## config.mk

```make
export PLATFORM = ihp-sg13g2
export DESIGN_NAME = mem_port_arbiter
export DESIGN_NICKNAME = d
export VERILOG_FILES = /design/src/rtl/mem_port_arbiter_pkg.sv /design/src/rtl/mem_port_arbiter.sv
export SDC_FILE = /design/constraint.sdc
export NUM_CORES = 1
export LEC_CHECK = 0
export ABC_AREA = 1
export BUFFER_PORTS_ARGS = -buffer_cell sg13g2_buf_2
export CORE_MARGIN = 20
export CORE_UTILIZATION = 25
export CTS_BUF_LIST = sg13g2_buf_4 sg13g2_buf_8 sg13g2_buf_16
export DETAILED_ROUTE_END_ITERATION = 7
export SETUP_SLACK_MARGIN = 0.3
export SLEW_MARGIN = 20
export SYNTH_ARGS = -nofsm -noshare
export SYNTH_HDL_FRONTEND = slang
export SYNTH_SLANG_ARGS = --single-unit
```

## constraint.sdc

```tcl
create_clock -name clk -period 5 [get_ports clk]
set_input_delay 0.75 -clock clk [delete_from_list [all_inputs] [get_ports clk]]
set_output_delay 0.75 -clock clk [all_outputs]
set_load 0.05 [all_outputs]
```

## src/rtl/mem_port_arbiter_pkg.sv

```systemverilog
// -----------------------------------------------------------------------------
// mem_port_arbiter_pkg
// Shared pipeline definitions for the unified-memory port arbiter:
//   - arb_state_t : arbiter FSM state encoding (IDLE, MEM, RESP)
//   - OWNER_IF / OWNER_D : encoding of the owner output (fetch / data)
//   - sat_inc     : saturating increment used by the starvation counter
// -----------------------------------------------------------------------------
package mem_port_arbiter_pkg;

    typedef enum logic [1:0] {
        IDLE = 2'd0,
        MEM  = 2'd1,
        RESP = 2'd2
    } arb_state_t;

    localparam logic OWNER_IF = 1'b0;
    localparam logic OWNER_D  = 1'b1;

    // Increment cnt by one, but never beyond lim.
    function automatic logic [3:0] sat_inc(input logic [3:0] cnt, input logic [3:0] lim);
        return (cnt >= lim) ? cnt : cnt + 4'd1;
    endfunction

endpackage

```

## src/rtl/mem_port_arbiter.sv

```systemverilog
// -----------------------------------------------------------------------------
// mem_port_arbiter
// Shares one single-ported unified memory between instruction fetch (IF) and
// the MEM stage (D). Data accesses win arbitration unless fetch has already
// lost STARVE_MAX consecutive times, in which case fetch is forced through.
//
// Every access walks IDLE -> MEM -> RESP -> IDLE, so the minimum req-to-ack
// latency is 3 cycles and back-to-back throughput is one access per 3 cycles.
//
// Ports:
//   clk, rst            clock; asynchronous active-high reset
//   if_req/if_addr      fetch request (held until if_ack) and address
//   if_ack/if_rdata     one-cycle completion pulse and fetched word
//   d_req/d_we/d_addr/d_wdata  data request, store flag, address, store data
//   d_ack/d_rdata       one-cycle completion pulse and load data
//   mem_req/mem_we/mem_addr/mem_wdata  registered memory-side request
//   mem_ack/mem_rdata   memory completion (may come in first MEM cycle), data
//   owner               0 = fetch, 1 = data; current or last grant
//   busy                high while in MEM or RESP
// -----------------------------------------------------------------------------
module mem_port_arbiter
    import mem_port_arbiter_pkg::*;
#(
    parameter int ADDR_W     = 64,
    parameter int DATA_W     = 64,
    parameter int STARVE_MAX = 4
) (
    input  logic              clk,
    input  logic              rst,

    input  logic              if_req,
    input  logic [ADDR_W-1:0] if_addr,
    output logic              if_ack,
    output logic [DATA_W-1:0] if_rdata,

    input  logic              d_req,
    input  logic              d_we,
    input  logic [ADDR_W-1:0] d_addr,
    input  logic [DATA_W-1:0] d_wdata,
    output logic              d_ack,
    output logic [DATA_W-1:0] d_rdata,

    output logic              mem_req,
    output logic              mem_we,
    output logic [ADDR_W-1:0] mem_addr,
    output logic [DATA_W-1:0] mem_wdata,
    input  logic              mem_ack,
    input  logic [DATA_W-1:0] mem_rdata,

    output logic              owner,
    output logic              busy
);

    localparam logic [3:0] STARVE_LIM = 4'(STARVE_MAX);

    arb_state_t state;
    logic [3:0] starve_cnt;
    logic       grant_d;
    logic       grant_if;

    // Arbitration is only evaluated in IDLE; requests seen in MEM/RESP are
    // ignored, which is what keeps an already-acked request from being
    // granted a second time.
    always_comb begin
        // NOTE: every always_comb output gets a default first so no path
        // leaves it unassigned (which would infer a latch).
        grant_d  = 1'b0;
        grant_if = 1'b0;
        if (state == IDLE) begin
            if (d_req && (!if_req || (starve_cnt < STARVE_LIM))) begin
                grant_d = 1'b1;
            end else if (if_req) begin
                grant_if = 1'b1;
            end
        end
    end

    // NOTE: all state here is updated with non-blocking assignments so every
    // register samples the pre-edge values, independent of statement order.
    always_ff @(posedge clk or posedge rst) begin
        if (rst) begin
            // NOTE: datapath registers are reset too, not just control, because
            // every output must read 0 while reset is applied.
            state      <= IDLE;
            starve_cnt <= 4'd0;
            owner      <= OWNER_IF;
            mem_req    <= 1'b0;
            mem_we     <= 1'b0;
            mem_addr   <= '0;
            mem_wdata  <= '0;
            if_rdata   <= '0;
            d_rdata    <= '0;
        end else begin
            case (state)
                IDLE: begin
                    if (grant_d) begin
                        owner     <= OWNER_D;
                        mem_req   <= 1'b1;
                        mem_we    <= d_we;
                        mem_addr  <= d_addr;
                        mem_wdata <= d_wdata;
                        state     <= MEM;
                        // Only a grant that actually made fetch wait counts
                        // towards starvation.
                        if (if_req) begin
                            starve_cnt <= sat_inc(starve_cnt, STARVE_LIM);
                        end
                    end else if (grant_if) begin
                        owner      <= OWNER_IF;
                        mem_req    <= 1'b1;
                        mem_we     <= 1'b0;
                        mem_addr   <= if_addr;
                        mem_wdata  <= '0;
                        starve_cnt <= 4'd0;
                        state      <= MEM;
                    end
                end

                MEM: begin
                    // mem_req/addr/we/wdata stay put until the memory answers.
                    if (mem_ack) begin
                        mem_req <= 1'b0;
                        mem_we  <= 1'b0;
                        // Separate response registers so each requester's
                        // rdata holds its own last value.
                        if (owner == OWNER_D) begin
                            d_rdata <= mem_rdata;
                        end else begin
                            if_rdata <= mem_rdata;
                        end
                        state <= RESP;
                    end
                end

                RESP: begin
                    state <= IDLE;
                end

                default: begin
                    state <= IDLE;
                end
            endcase
        end
    end

    // Decoded straight from state so an async reset kills them immediately.
    assign if_ack = (state == RESP) && (owner == OWNER_IF);
    assign d_ack  = (state == RESP) && (owner == OWNER_D);
    assign busy   = (state != IDLE);

endmodule

```

# After elaboration in Yosys (flattened, before gate mapping)
# Cells that the tools add are included.
# classes
addsub,1
order_cmp,2
eq_ne,6
mux,25
n_bitwise,1
n_reduce_logical,15
# ops
cell,count
two-way mux 64 bit,4
two-way mux 4 bit,4
two-way mux 1 bit,11
AND reduction 3 bit,3
two-way mux 2 bit,3
"inequality test 2 bit, second input constant",3
nonzero test 2 bit,3
"adder 4 x 1 -> 4 bit, second input constant",1
"greater-or-equal comparator 4 x 3 -> 1 bit, second input constant",1
"less-than comparator 4 x 3 -> 1 bit, second input constant",1
one-hot mux 1 bit (2 select lines),2
one-hot mux 2 bit (2 select lines),1
AND reduction 2 bit,2
AND reduction 4 bit,1
logical AND 1 bit,3
"inequality test 3 bit, second input constant",1
"equality test 2 x 1 -> 1 bit, second input constant",1
"equality test 2 bit, second input constant",1
zero test 2 bit,1
zero test 1 bit,1
logical OR 1 bit,1
inverter 1 bit,1
# word_totals
regBits,265
inputBits,262
out_inout_bits,262
elab_cells,59

# Depth between registers and ports, before layout
# Gate-level depths: netlist (run 1).
# depth
depth_word,8
ltp_mapped,10
ltp_nobuf,7

# Worst setup path after synthesis (run 1)
# Ideal clock, no wire load.
# synth_path
path_kind,register to output
start,register owner
end,output d_ack
arrival_ns,0.920
t_required_ns,4.250
slack_ns,3.330
path_stages_with_launch,3
path_buffers,0
path_cell_list,dfrbpq_1 -> inv_1 -> nor3_1
# synth_between
elab_chain_len,1
# synth_rtl
item,line,text
from (decl),mem_port_arbiter.sv:50,"output logic owner,"
from (signal assigned),mem_port_arbiter.sv:86,owner <= OWNER_IF;
from (signal assigned),mem_port_arbiter.sv:97,owner <= OWNER_D;
from (signal assigned),mem_port_arbiter.sv:109,owner <= OWNER_IF;
logical AND 1 bit,mem_port_arbiter.sv:148,assign d_ack = (state == RESP) && (owner == OWNER_D);
to (decl),mem_port_arbiter.sv:40,"output logic d_ack,"
# No other way between the ends.

# Worst setup path after layout (run 1)
# layout_path
start,input d_req
end,register mem_wdata[21]
# layout_between
elab_chain_len,5
elab_cells_between_ends,8
cone_classes,5 x mux; 3 x reduce/logical
# layout_rtl
item,line,text
from (decl),mem_port_arbiter.sv:36,"input logic d_req,"
logical AND 1 bit (*),mem_port_arbiter.sv:70,if (d_req && (!if_req || (starve_cnt < STARVE_LIM))) begin
two-way mux 1 bit,mem_port_arbiter.sv:70,
two-way mux 1 bit,mem_port_arbiter.sv:69,if (state == IDLE) begin
nonzero test 2 bit (no line),-,
AND reduction 2 bit (no line),-,
to (signal assigned),mem_port_arbiter.sv:101,mem_wdata <= d_wdata;
to (decl),mem_port_arbiter.sv:46,"output logic [DATA_W-1:0] mem_wdata,"
# Every way passes the cells marked *; elsewhere a longest branch is shown, timed or not.
# A chain may end at the register's enable or synchronous reset.

==> run_results.csv, run 1 <==
group,metric,value,unit
critical_path,worstPathArrival,2550,ps
drt,vias,11000,
synthesis,syn_area,21300,um2
cts,path_clk_slew,20,ps
finish,final_cell_mix,"buf_2 (524), nand2_1 (388), dfrbpq_1 (265)",
finish,fin_util,34.1,%
min_path,hp-class,"flip-flop to flip-flop",
sta,slew_headroom,80.8,%
drt,first_pass_iters,5,
critical_path,path_class,"input port to flip-flop",
synthesis,synth-seq-cells,265,
sta,hold_viol_final,0,
synthesis,syn_inst,1344,
die,ios,524,
global_route,grtUsagemetal2,16.9,%
place,place_inst,1943,
drt,wire_per_inst,31.8,um
sta,drv_fanout,0,
finish,nets,2250,
die,die_h,332,um
global_route,grt_pass1_wl,91000,um
cts,clk_path_buf_depth,3,
synthesis,ys_seq_area_share,61.0,%
cts,postCtsSetupBuffers,0,
global_route,use_metal3,12.6,%
critical_path,timing.rr.start,"state[0]$_DFFE_PP0P_",
sta,min_period,2420,ps
global_route,grt_usage,7.30,%
cts,cts-hold-fix-buffers,0,
place,dpl_cell_area,26300,um2
power,peakVddDrop,0.00831,V
place,dp.final_hpwl,53800,um
cts,clk_latency,270,ps
drt,drc,0,
sta,rsz0062_at_grt,"false",
global_route,first_global_vias,11800,
finish,diodes,0,
drt,viasPerCell,5.49,
cts,cts_root_buffer,"buf_16",
synthesis,synth_area_per_cell,15.8,um2
sta,final-setup-viol-count,0,
die,nWellTaps,0,
synthesis,ys_warn_count,1,
finish,fin_area,28500,um2
die,core_area,83700,um2
cts,h-tree-depth,3,
finish,area_growth,34.1,%
critical_path,critPathMaxFanout,8,
finish,drive_gt1_share,29.2,%
global_route,grt_busiest_layer,"Metal2",
critical_path,worstSetupEndpointType,"flip-flop",
critical_path,reg2reg_depth,12,
status,outcome,"complete, no violations",
global_route,use_metal4,0.0690,%
flow_run,maxCapViolations,0,
die,die_area,110000,um2
cts,clock_sinks,265,
min_path,whs_endpoint,"d_rdata[29]$_DFFE_PP0P_",
drt,final_antenna_net_count,0,
min_path,holdPathStages,2,
drt,drtIter0Drc,475,
place,place.gp.congestion,0.647,
power,p_leak,3620,nW
critical_path,worstPathRequired,5130,ps
global_route,antenna_found_initial,0,
sta,fin_crit_sh,48.4,%
power,p_per_area,359,nW/um2
cts,numCtsBuffers,43,
global_route,grt_start_max_net_pins,9,
critical_path,ff2ff_setup_slack,2870,ps
sta,fmax,413,MHz
synthesis,synth_cell_types,20,
die,die_w,332,um
sta,tightestPinTransition,482,ps
critical_path,worstSetupStartpointType,"input port",
finish,final_common_cell,"buf_2",
drt,wl,63400,um
finish,final_cell_count_no_fill,1994,
sta,worst_clock_skew,6.99,ps
sta,setup_tns,0,ps
die,start_util,25.4,%
global_route,overflow,0,
place,place.port_buffers,523,
critical_path,r2r_end,"mem_wdata[21]$_DFFE_PP0P_",
sta,drv_slew,0,
min_path,hp-start,"d_rdata[29]$_DFFE_PP0P_",
cts,cts_tree,"built",
die,placementRows,76,
synthesis,synth_fp_nets,1606,
cts,cts_resized,0,
sta,fin_hold_ws,288,ps
area by class of cell:
type	count	area, um2
inverter	267	1470
fill	5466	55200
timing repair buffer	679	5880
multi-input combinational	732	5940
sequential	265	13000
clock buffer	50	2270
clock inverter	1	5.44
cells in the mapped netlist:
cell / count / area [um2]
buf_1: 8 / 58.1
a21o_1: 1 / 12.7
nor2_2: 1 / 10.9
buf_2: 47 / 426
a21oi_1: 1 / 9.07
nor3_2: 1 / 16.3
nand2_1: 388 / 2820
nor2b_1: 1 / 9.07
o21ai_1: 196 / 1780
nor2_1: 6 / 43.5
buf_4: 19 / 276
inv_2: 3 / 21.8
buf_8: 6 / 142
nor3_1: 5 / 45.4
inv_1: 263 / 1430
inv_4: 1 / 10.9
nand3_1: 130 / 1180
dfrbpq_1: 265 / 13000
nand2_2: 1 / 10.9
nor2b_2: 1 / 12.7
metal layers:
| metal | wire length, um | vias to the layer above |
|---|---|---|
| Metal1 | - | 5634 |
| Metal2 | 32100 | 5164 |
| Metal3 | 30500 | 147 |
| Metal4 | 776 | 6 |
| Metal5 | 81 | - |
cell families after synthesis:
logic type	share of synthesized area (%)
buf+inv	11.1
simple gates	19.5
flops	61.0
compound gates	8.45
registers in the layout, indices dropped and copies added, names as in the netlist, 2 cells and up:
signal and cells:
d_rdata 64, if_rdata 64, mem_addr 64, mem_wdata 64
starve_cnt 4, state 2
worst max-delay path, cell delays in order:
cell	delay [ps]
buf_2	60
inv_1	70
nor3_2	100
nor2_1	310
buf_1	250
buf_1	160
buf_1	160
buf_1	170
buf_1	190
buf_1	200
nand2_1	80
o21ai_1	50
power breakdown:
group          internal (mW)  total [mW]  switching, mW
Combinational          0.942        3.58           2.64
Clock                   1.45        2.14          0.680
Sequential              4.17        4.52          0.354
Total                   6.56        10.2           3.68
worst max path at each step:
stage	startpoint	end	slack (ps)	cells after the start
after global placement	d_req	mem_wdata[9]$_DFFE_PP0P_	2290	12
after global routing	d_req	mem_wdata[21]$_DFFE_PP0P_	2350	12
after detailed placement	d_req	mem_wdata[21]$_DFFE_PP0P_	2230	12
final	d_req	mem_wdata[21]$_DFFE_PP0P_	2580	12
after floorplan	rst	d_rdata[0]$_DFFE_PP0P_	1780	1
after CTS	d_req	mem_wdata[21]$_DFFE_PP0P_	2530	12
metrics by stage:
step                      setup slack, ps  total power [mW]
after floorplan                      1780              6.90
after global placement               2290              8.09
after detailed placement             2230              8.14
after CTS                            2530              10.3
after global routing                 2350              10.7
final                                2580              10.2
Power figures use the tool's default switching activity.
==> run 2: changes to the inputs <==
Clock period 5 ns to 2.3 ns, I/O delays scaled along.
==> run_results.csv, run 2 (synthesis gave the netlist of run 1 again) <==
group,metric,value,unit
finish,nets,2275,
drt,final_antenna_net_count,0,
place,place.port_buffers,523,
global_route,grt_pass1_wl,90700,um
cts,cts-hold-fix-buffers,0,
sta,min_period,1590,ps
sta,fmax,627,MHz
sta,rsz0062_at_grt,"false",
cts,path_clk_slew,30,ps
critical_path,crit_chain,"inv_2, nand2_1, nor2b_2, nor2_1, buf_2, buf_1, buf_1, buf_1, nand2_1, o21ai_1",
sta,slew_headroom,82.8,%
cts,numCtsBuffers,43,
min_path,hp-class,"input port to flip-flop",
place,dp.final_hpwl,53000,um
global_route,first_global_vias,11500,
die,ios,524,
cts,postCtsSetupBuffers,0,
cts,clk_latency,280,ps
drt,drc,0,
drt,wire_per_inst,31.4,um
status,outcome,"complete, no violations",
global_route,antenna_found_initial,0,
power,p_per_area,776,nW/um2
critical_path,crit_path_frequent_cell,"buf_1",
power,p_leak,3610,nW
die,die_area,110000,um2
critical_path,cp_slowest_cell,"dfrbpq_1",
cts,clk_path_buf_depth,3,
cts,cts_resized,0,
critical_path,critPathLaunch,"state[0]$_DFFE_PP0P_",
global_route,grt_usage,7.31,%
cts,cts_root_buffer,"buf_16",
critical_path,critPathMaxFanout,8,
critical_path,worstPathRequired,2430,ps
cts,clock_sinks,265,
sta,tightestPinTransition,431,ps
sta,fin_crit_sh,69.3,%
die,die_h,332,um
finish,drive_gt1_share,30.0,%
critical_path,worstPathArrival,1730,ps
place,place.gp.congestion,0.652,
cts,h-tree-depth,3,
flow_run,maxCapViolations,0,
die,nWellTaps,0,
critical_path,critical-path-top-delay-family,"buffers and inverters",
critical_path,path_class,"flip-flop to flip-flop",
drt,drtIter0Drc,602,
die,start_util,25.4,%
min_path,hp-start,"mem_ack",
finish,final_cell_mix,"buf_2 (539), nand2_1 (388), dfrbpq_1 (265)",
die,core_area,83700,um2
sta,final-setup-viol-count,0,
drt,wl,63500,um
die,die_w,332,um
global_route,grt_start_max_net_pins,9,
sta,drv_fanout,0,
critical_path,worstSetupStartpointType,"flip-flop",
drt,first_pass_iters,5,
critical_path,timing.rr.start,"state[0]$_DFFE_PP0P_",
critical_path,path_buf_inv,5,
sta,drv_slew,0,
finish,fin_util,34.4,%
power,peakVddDrop,0.0108,V
die,placementRows,76,
critical_path,slowest_delay,240,ps
sta,setup_tns,0,ps
cts,cts_tree,"built",
drt,vias,11000,
global_route,overflow,0,
sta,hold_viol_final,0,
drt,viasPerCell,5.46,
finish,final_common_cell,"buf_2",
critical_path,worstSetupEndpointType,"flip-flop",
finish,diodes,0,
finish,area_growth,35.3,%
sta,worst_clock_skew,12.0,ps
[run 2: path summary, 6_finish.rpt]
path | endpoint | slack (ps) | cells after the start
max in group asynchronous | mem_addr[0]$_DFFE_PP0P_ | 1250 | 5
worst max register to register | mem_wdata[40]$_DFFE_PP0P_ | 710 | 10
worst max-delay path | mem_wdata[40]$_DFFE_PP0P_ | 710 | 10
worst min-delay path | state[0]$_DFFE_PP0P_ | 240 | 2
min in group asynchronous | if_rdata[55]$_DFFE_PP0P_ | 450 | 3
worst min register to register | starve_cnt[3]$_DFFE_PP0P_ | 280 | 1
[run 2: power breakdown]
part           internal, mW  total, mW  switching, mW
logic                  2.11       7.84           5.72
clock network          3.16       4.66           1.49
registers              9.06       9.86          0.797
[run 2: routing by layer]
layer	global-route usage [%]	routed length, um	vias to the layer above
Metal1	-	-	5679
Metal2	17.2	32400	5144
Metal3	12.4	29900	192
Metal4	0.107	1170	0
Metal5	0	0	-
[run 2: layout make-up]
class	count	area, um2
clock buffer	50	2270
clock inverter	1	5.44
multi-input combinational	732	5940
inverter	267	1470
fill	5445	54900
timing repair buffer	704	6140
sequential	265	13000
[run 2: stage by stage]
step / instances / hold slack [ps] / power [mW] / setup WS [ps] / area, um2
5_1_grt: 2019 / 200 / 23.3 / 513 / 28800
3_3_place_gp: 1968 / 270 / 17.7 / 599 / 26500
3_5_place_dp: 1968 / 276 / 17.8 / 542 / 26500
2_1_floorplan: 1344 / 258 / 15.0 / 585 / 21300
4_1_cts: 2019 / 199 / 22.5 / 673 / 28800
6_report: 2019 / 236 / 22.3 / 706 / 28800
==> run 3: changes to the inputs <==
Settings changed: ABC_AREA 1 to 0.
Clock period 2.3 ns to 1.5 ns, I/O delays scaled along.
==> run_results.csv, run 3 <==
group,metric,value,unit
status,outcome,"complete, no violations",
synthesis,yosysMostFrequentCell,"dfrbpq_1",
cts,h-tree-depth,3,
synthesis,synth_comb_area_leader,"multiplexers",
finish,nets,1819,
flow_run,maxCapViolations,0,
sta,setup_tns,0,ps
critical_path,path_class,"flip-flop to flip-flop",
finish,fillers,4942,
drt,first_pass_iters,5,
power,p_leak,3450,nW
synthesis,ys_warn_count,1,
sta,drv_slew,0,
synthesis,yosys.area_share.simple,3.20,%
place,place.gp.congestion,0.652,
place,place.port_buffers,523,
cts,clk_latency,270,ps
place,place_inst,1490,
synthesis,synth_fp_nets,1135,
synthesis,syn_area,20300,um2
die,start_util,25.5,%
sta,min_period,1150,ps
sta,worst_clock_skew,9.41,ps
drt,drtIter0Drc,355,
finish,multi_input_area,5240,um2
min_path,hp-class,"input port to flip-flop",
cts,numCtsBuffers,43,
die,die_h,325,um
cts,cts_root_buffer,"buf_16",
cts,cts_tree,"built",
drt,drt-metal2-wl,28700,um
power,peakVddDrop,0.0164,V
die,core_area,79500,um2
finish,fin_util,35.5,%
drt,final_antenna_net_count,0,
finish,regArea,13000,um2
synthesis,synthTopCellsByArea,"dfrbpq_1 (64%), mux2_1 (11%), a22oi_1 (6.9%), inv_1 (3.6%), buf_16 (2.7%)",
finish,drive_gt1_share,45.4,%
drt,drc,0,
sta,fmax,866,MHz
place,dp.final_hpwl,48500,um
sta,final-setup-viol-count,0,
power,p_per_area,1310,nW/um2
drt,vias,8998,
synthesis,synth_compound_area_share,11.1,%
drt,dr_wl_metal3,28900,um
die,ios,524,
synthesis,yosys.area.top_type_share,64.1,%
global_route,antenna_found_initial,0,
global_route,first_global_vias,9849,
finish,final_cell_count_no_fill,1563,
sta,tightestPinTransition,247,ps
critical_path,worstSetupEndpointType,"flip-flop",
synthesis,yosysTopAreaCell,"dfrbpq_1",
synthesis,syn_inst,873,
drt,wl_metal4,943,um
cts,clk_path_buf_depth,3,
synthesis,ys_seq_area_share,64.1,%
sta,drv_fanout,0,
synthesis,synth-xor-area-share,0,%
finish,area_growth,39.2,%
finish,final_cell_mix,"buf_2 (565), dfrbpq_1 (263), inv_1 (135)",
die,die_w,325,um
die,die_area,105000,um2
sta,rsz0062_at_grt,"true",
global_route,grt_usage,7.00,%
critical_path,worstPathRequired,1630,ps
synthesis,synthMuxAreaShare,11.5,%
die,placementRows,74,
synthesis,synth_ff_type,"dfrbpq_1",
critical_path,critPathMaxFanout,8,
synthesis,ys_top_cells_by_count,"dfrbpq_1 (265), inv_1 (135), a22oi_1 (129)",
finish,final_common_cell,"buf_2",
cts,path_clk_slew,20,ps
global_route,grt_pass1_wl,82100,um
sta,fin_crit_sh,77.0,%
cts,clock_sinks,265,
global_route,grt_start_max_net_pins,9,
drt,wl,58600,um
critical_path,worstSetupStartpointType,"flip-flop",
finish,diodes,0,
sta,hold_viol_final,0,
die,nWellTaps,0,
synthesis,synth_area_per_cell,23.2,um2
global_route,overflow,0,
sta,slew_headroom,90.2,%
drt,viasPerCell,5.76,
sta,fin_hold_ws,129,ps
synthesis,synth_cell_types,26,
power,p_total,36.9,mW
critical_path,worstPathArrival,1280,ps
synthesis,synth-seq-cells,265,
drt,wire_per_inst,37.5,um
==> run 3: cell count changes after synthesis, sizes merged, moves of 3 or more <==
cell / change
nand3: -126
and2: +3
inv: -131
nor3: -6
buf: -20
mux2: +128
nor2: -5
nand2: -322
o21ai: -190
a22oi: +129
a21oi: +64
==> run 3: per-layer routing <==
layer	part of all wire, %	GRT usage [%]
Metal2	49	15.5
Metal3	49	12.7
Metal4	1.6	0.0562
Metal5	0	0
==> run 3: layout make-up <==
| cell class | instances | area share, % |
|---|---|---|
| Clock buffer | 50 | 8.04 |
| Clock inverter | 1 | 0.0193 |
| Inverter | 136 | 2.68 |
| Multi-Input combinational cell | 412 | 18.6 |
| Sequential cell | 265 | 46.0 |
| Timing Repair Buffer | 699 | 24.7 |
==> run 3: logic make-up after synthesis <==
group | after synthesis
simple gates | 82
compound gates | 202
flops | 265
mux | 128
buf+inv | 196
==> run 3: power by group <==
part           internal [mW]  switching, mW  total, mW
logic                   4.79           9.34       14.1
clock network           4.84           2.27       7.11
registers               14.4           1.31       15.7
==> run 3: what timing repair did <==
action | 4_1_cts | 5_1_grt
gates resized for setup | 22 | 64
setup endpoints to repair | 202 | 212
hold buffers | 0 | 0
setup buffers | 11 | 11
gates cloned | 0 | 0
pin swaps | 3 | 4
==> run 3: path summary, 6_finish.rpt <==
path | slack, ps | cells past startpoint | to | start
setup reg to reg | 350 | 5 | mem_addr[59]$_DFFE_PP0P_ | state[1]$_DFFE_PP0P_
hold reg to reg | 270 | 2 | starve_cnt[3]$_DFFE_PP0P_ | starve_cnt[3]$_DFFE_PP0P_
hold / removal | 130 | 3 | mem_addr[43]$_DFFE_PP0P_ | if_addr[43]
setup / recovery | 350 | 5 | mem_addr[59]$_DFFE_PP0P_ | state[1]$_DFFE_PP0P_
min in group asynchronous | 270 | 3 | mem_addr[25]$_DFFE_PP0P_ | rst
max in group asynchronous | 720 | 5 | d_rdata[8]$_DFFE_PP0P_ | rst
==> run 3: critical path: stages, from the launching register on <==
cell and delay, ps:
dfrbpq_2 190, nor2_2 130, and3_2 270, buf_1 200, a21oi_1 120, a22oi_1 110
==> run 3: through the flow <==
step | setup slack, ps | cell area (um2)
CTS | 273 | 27700
global route | 260 | 28200
global placement | 159 | 25200
finish | 346 | 28200
floorplan | 491 | 20300
detailed placement | 114 | 25200
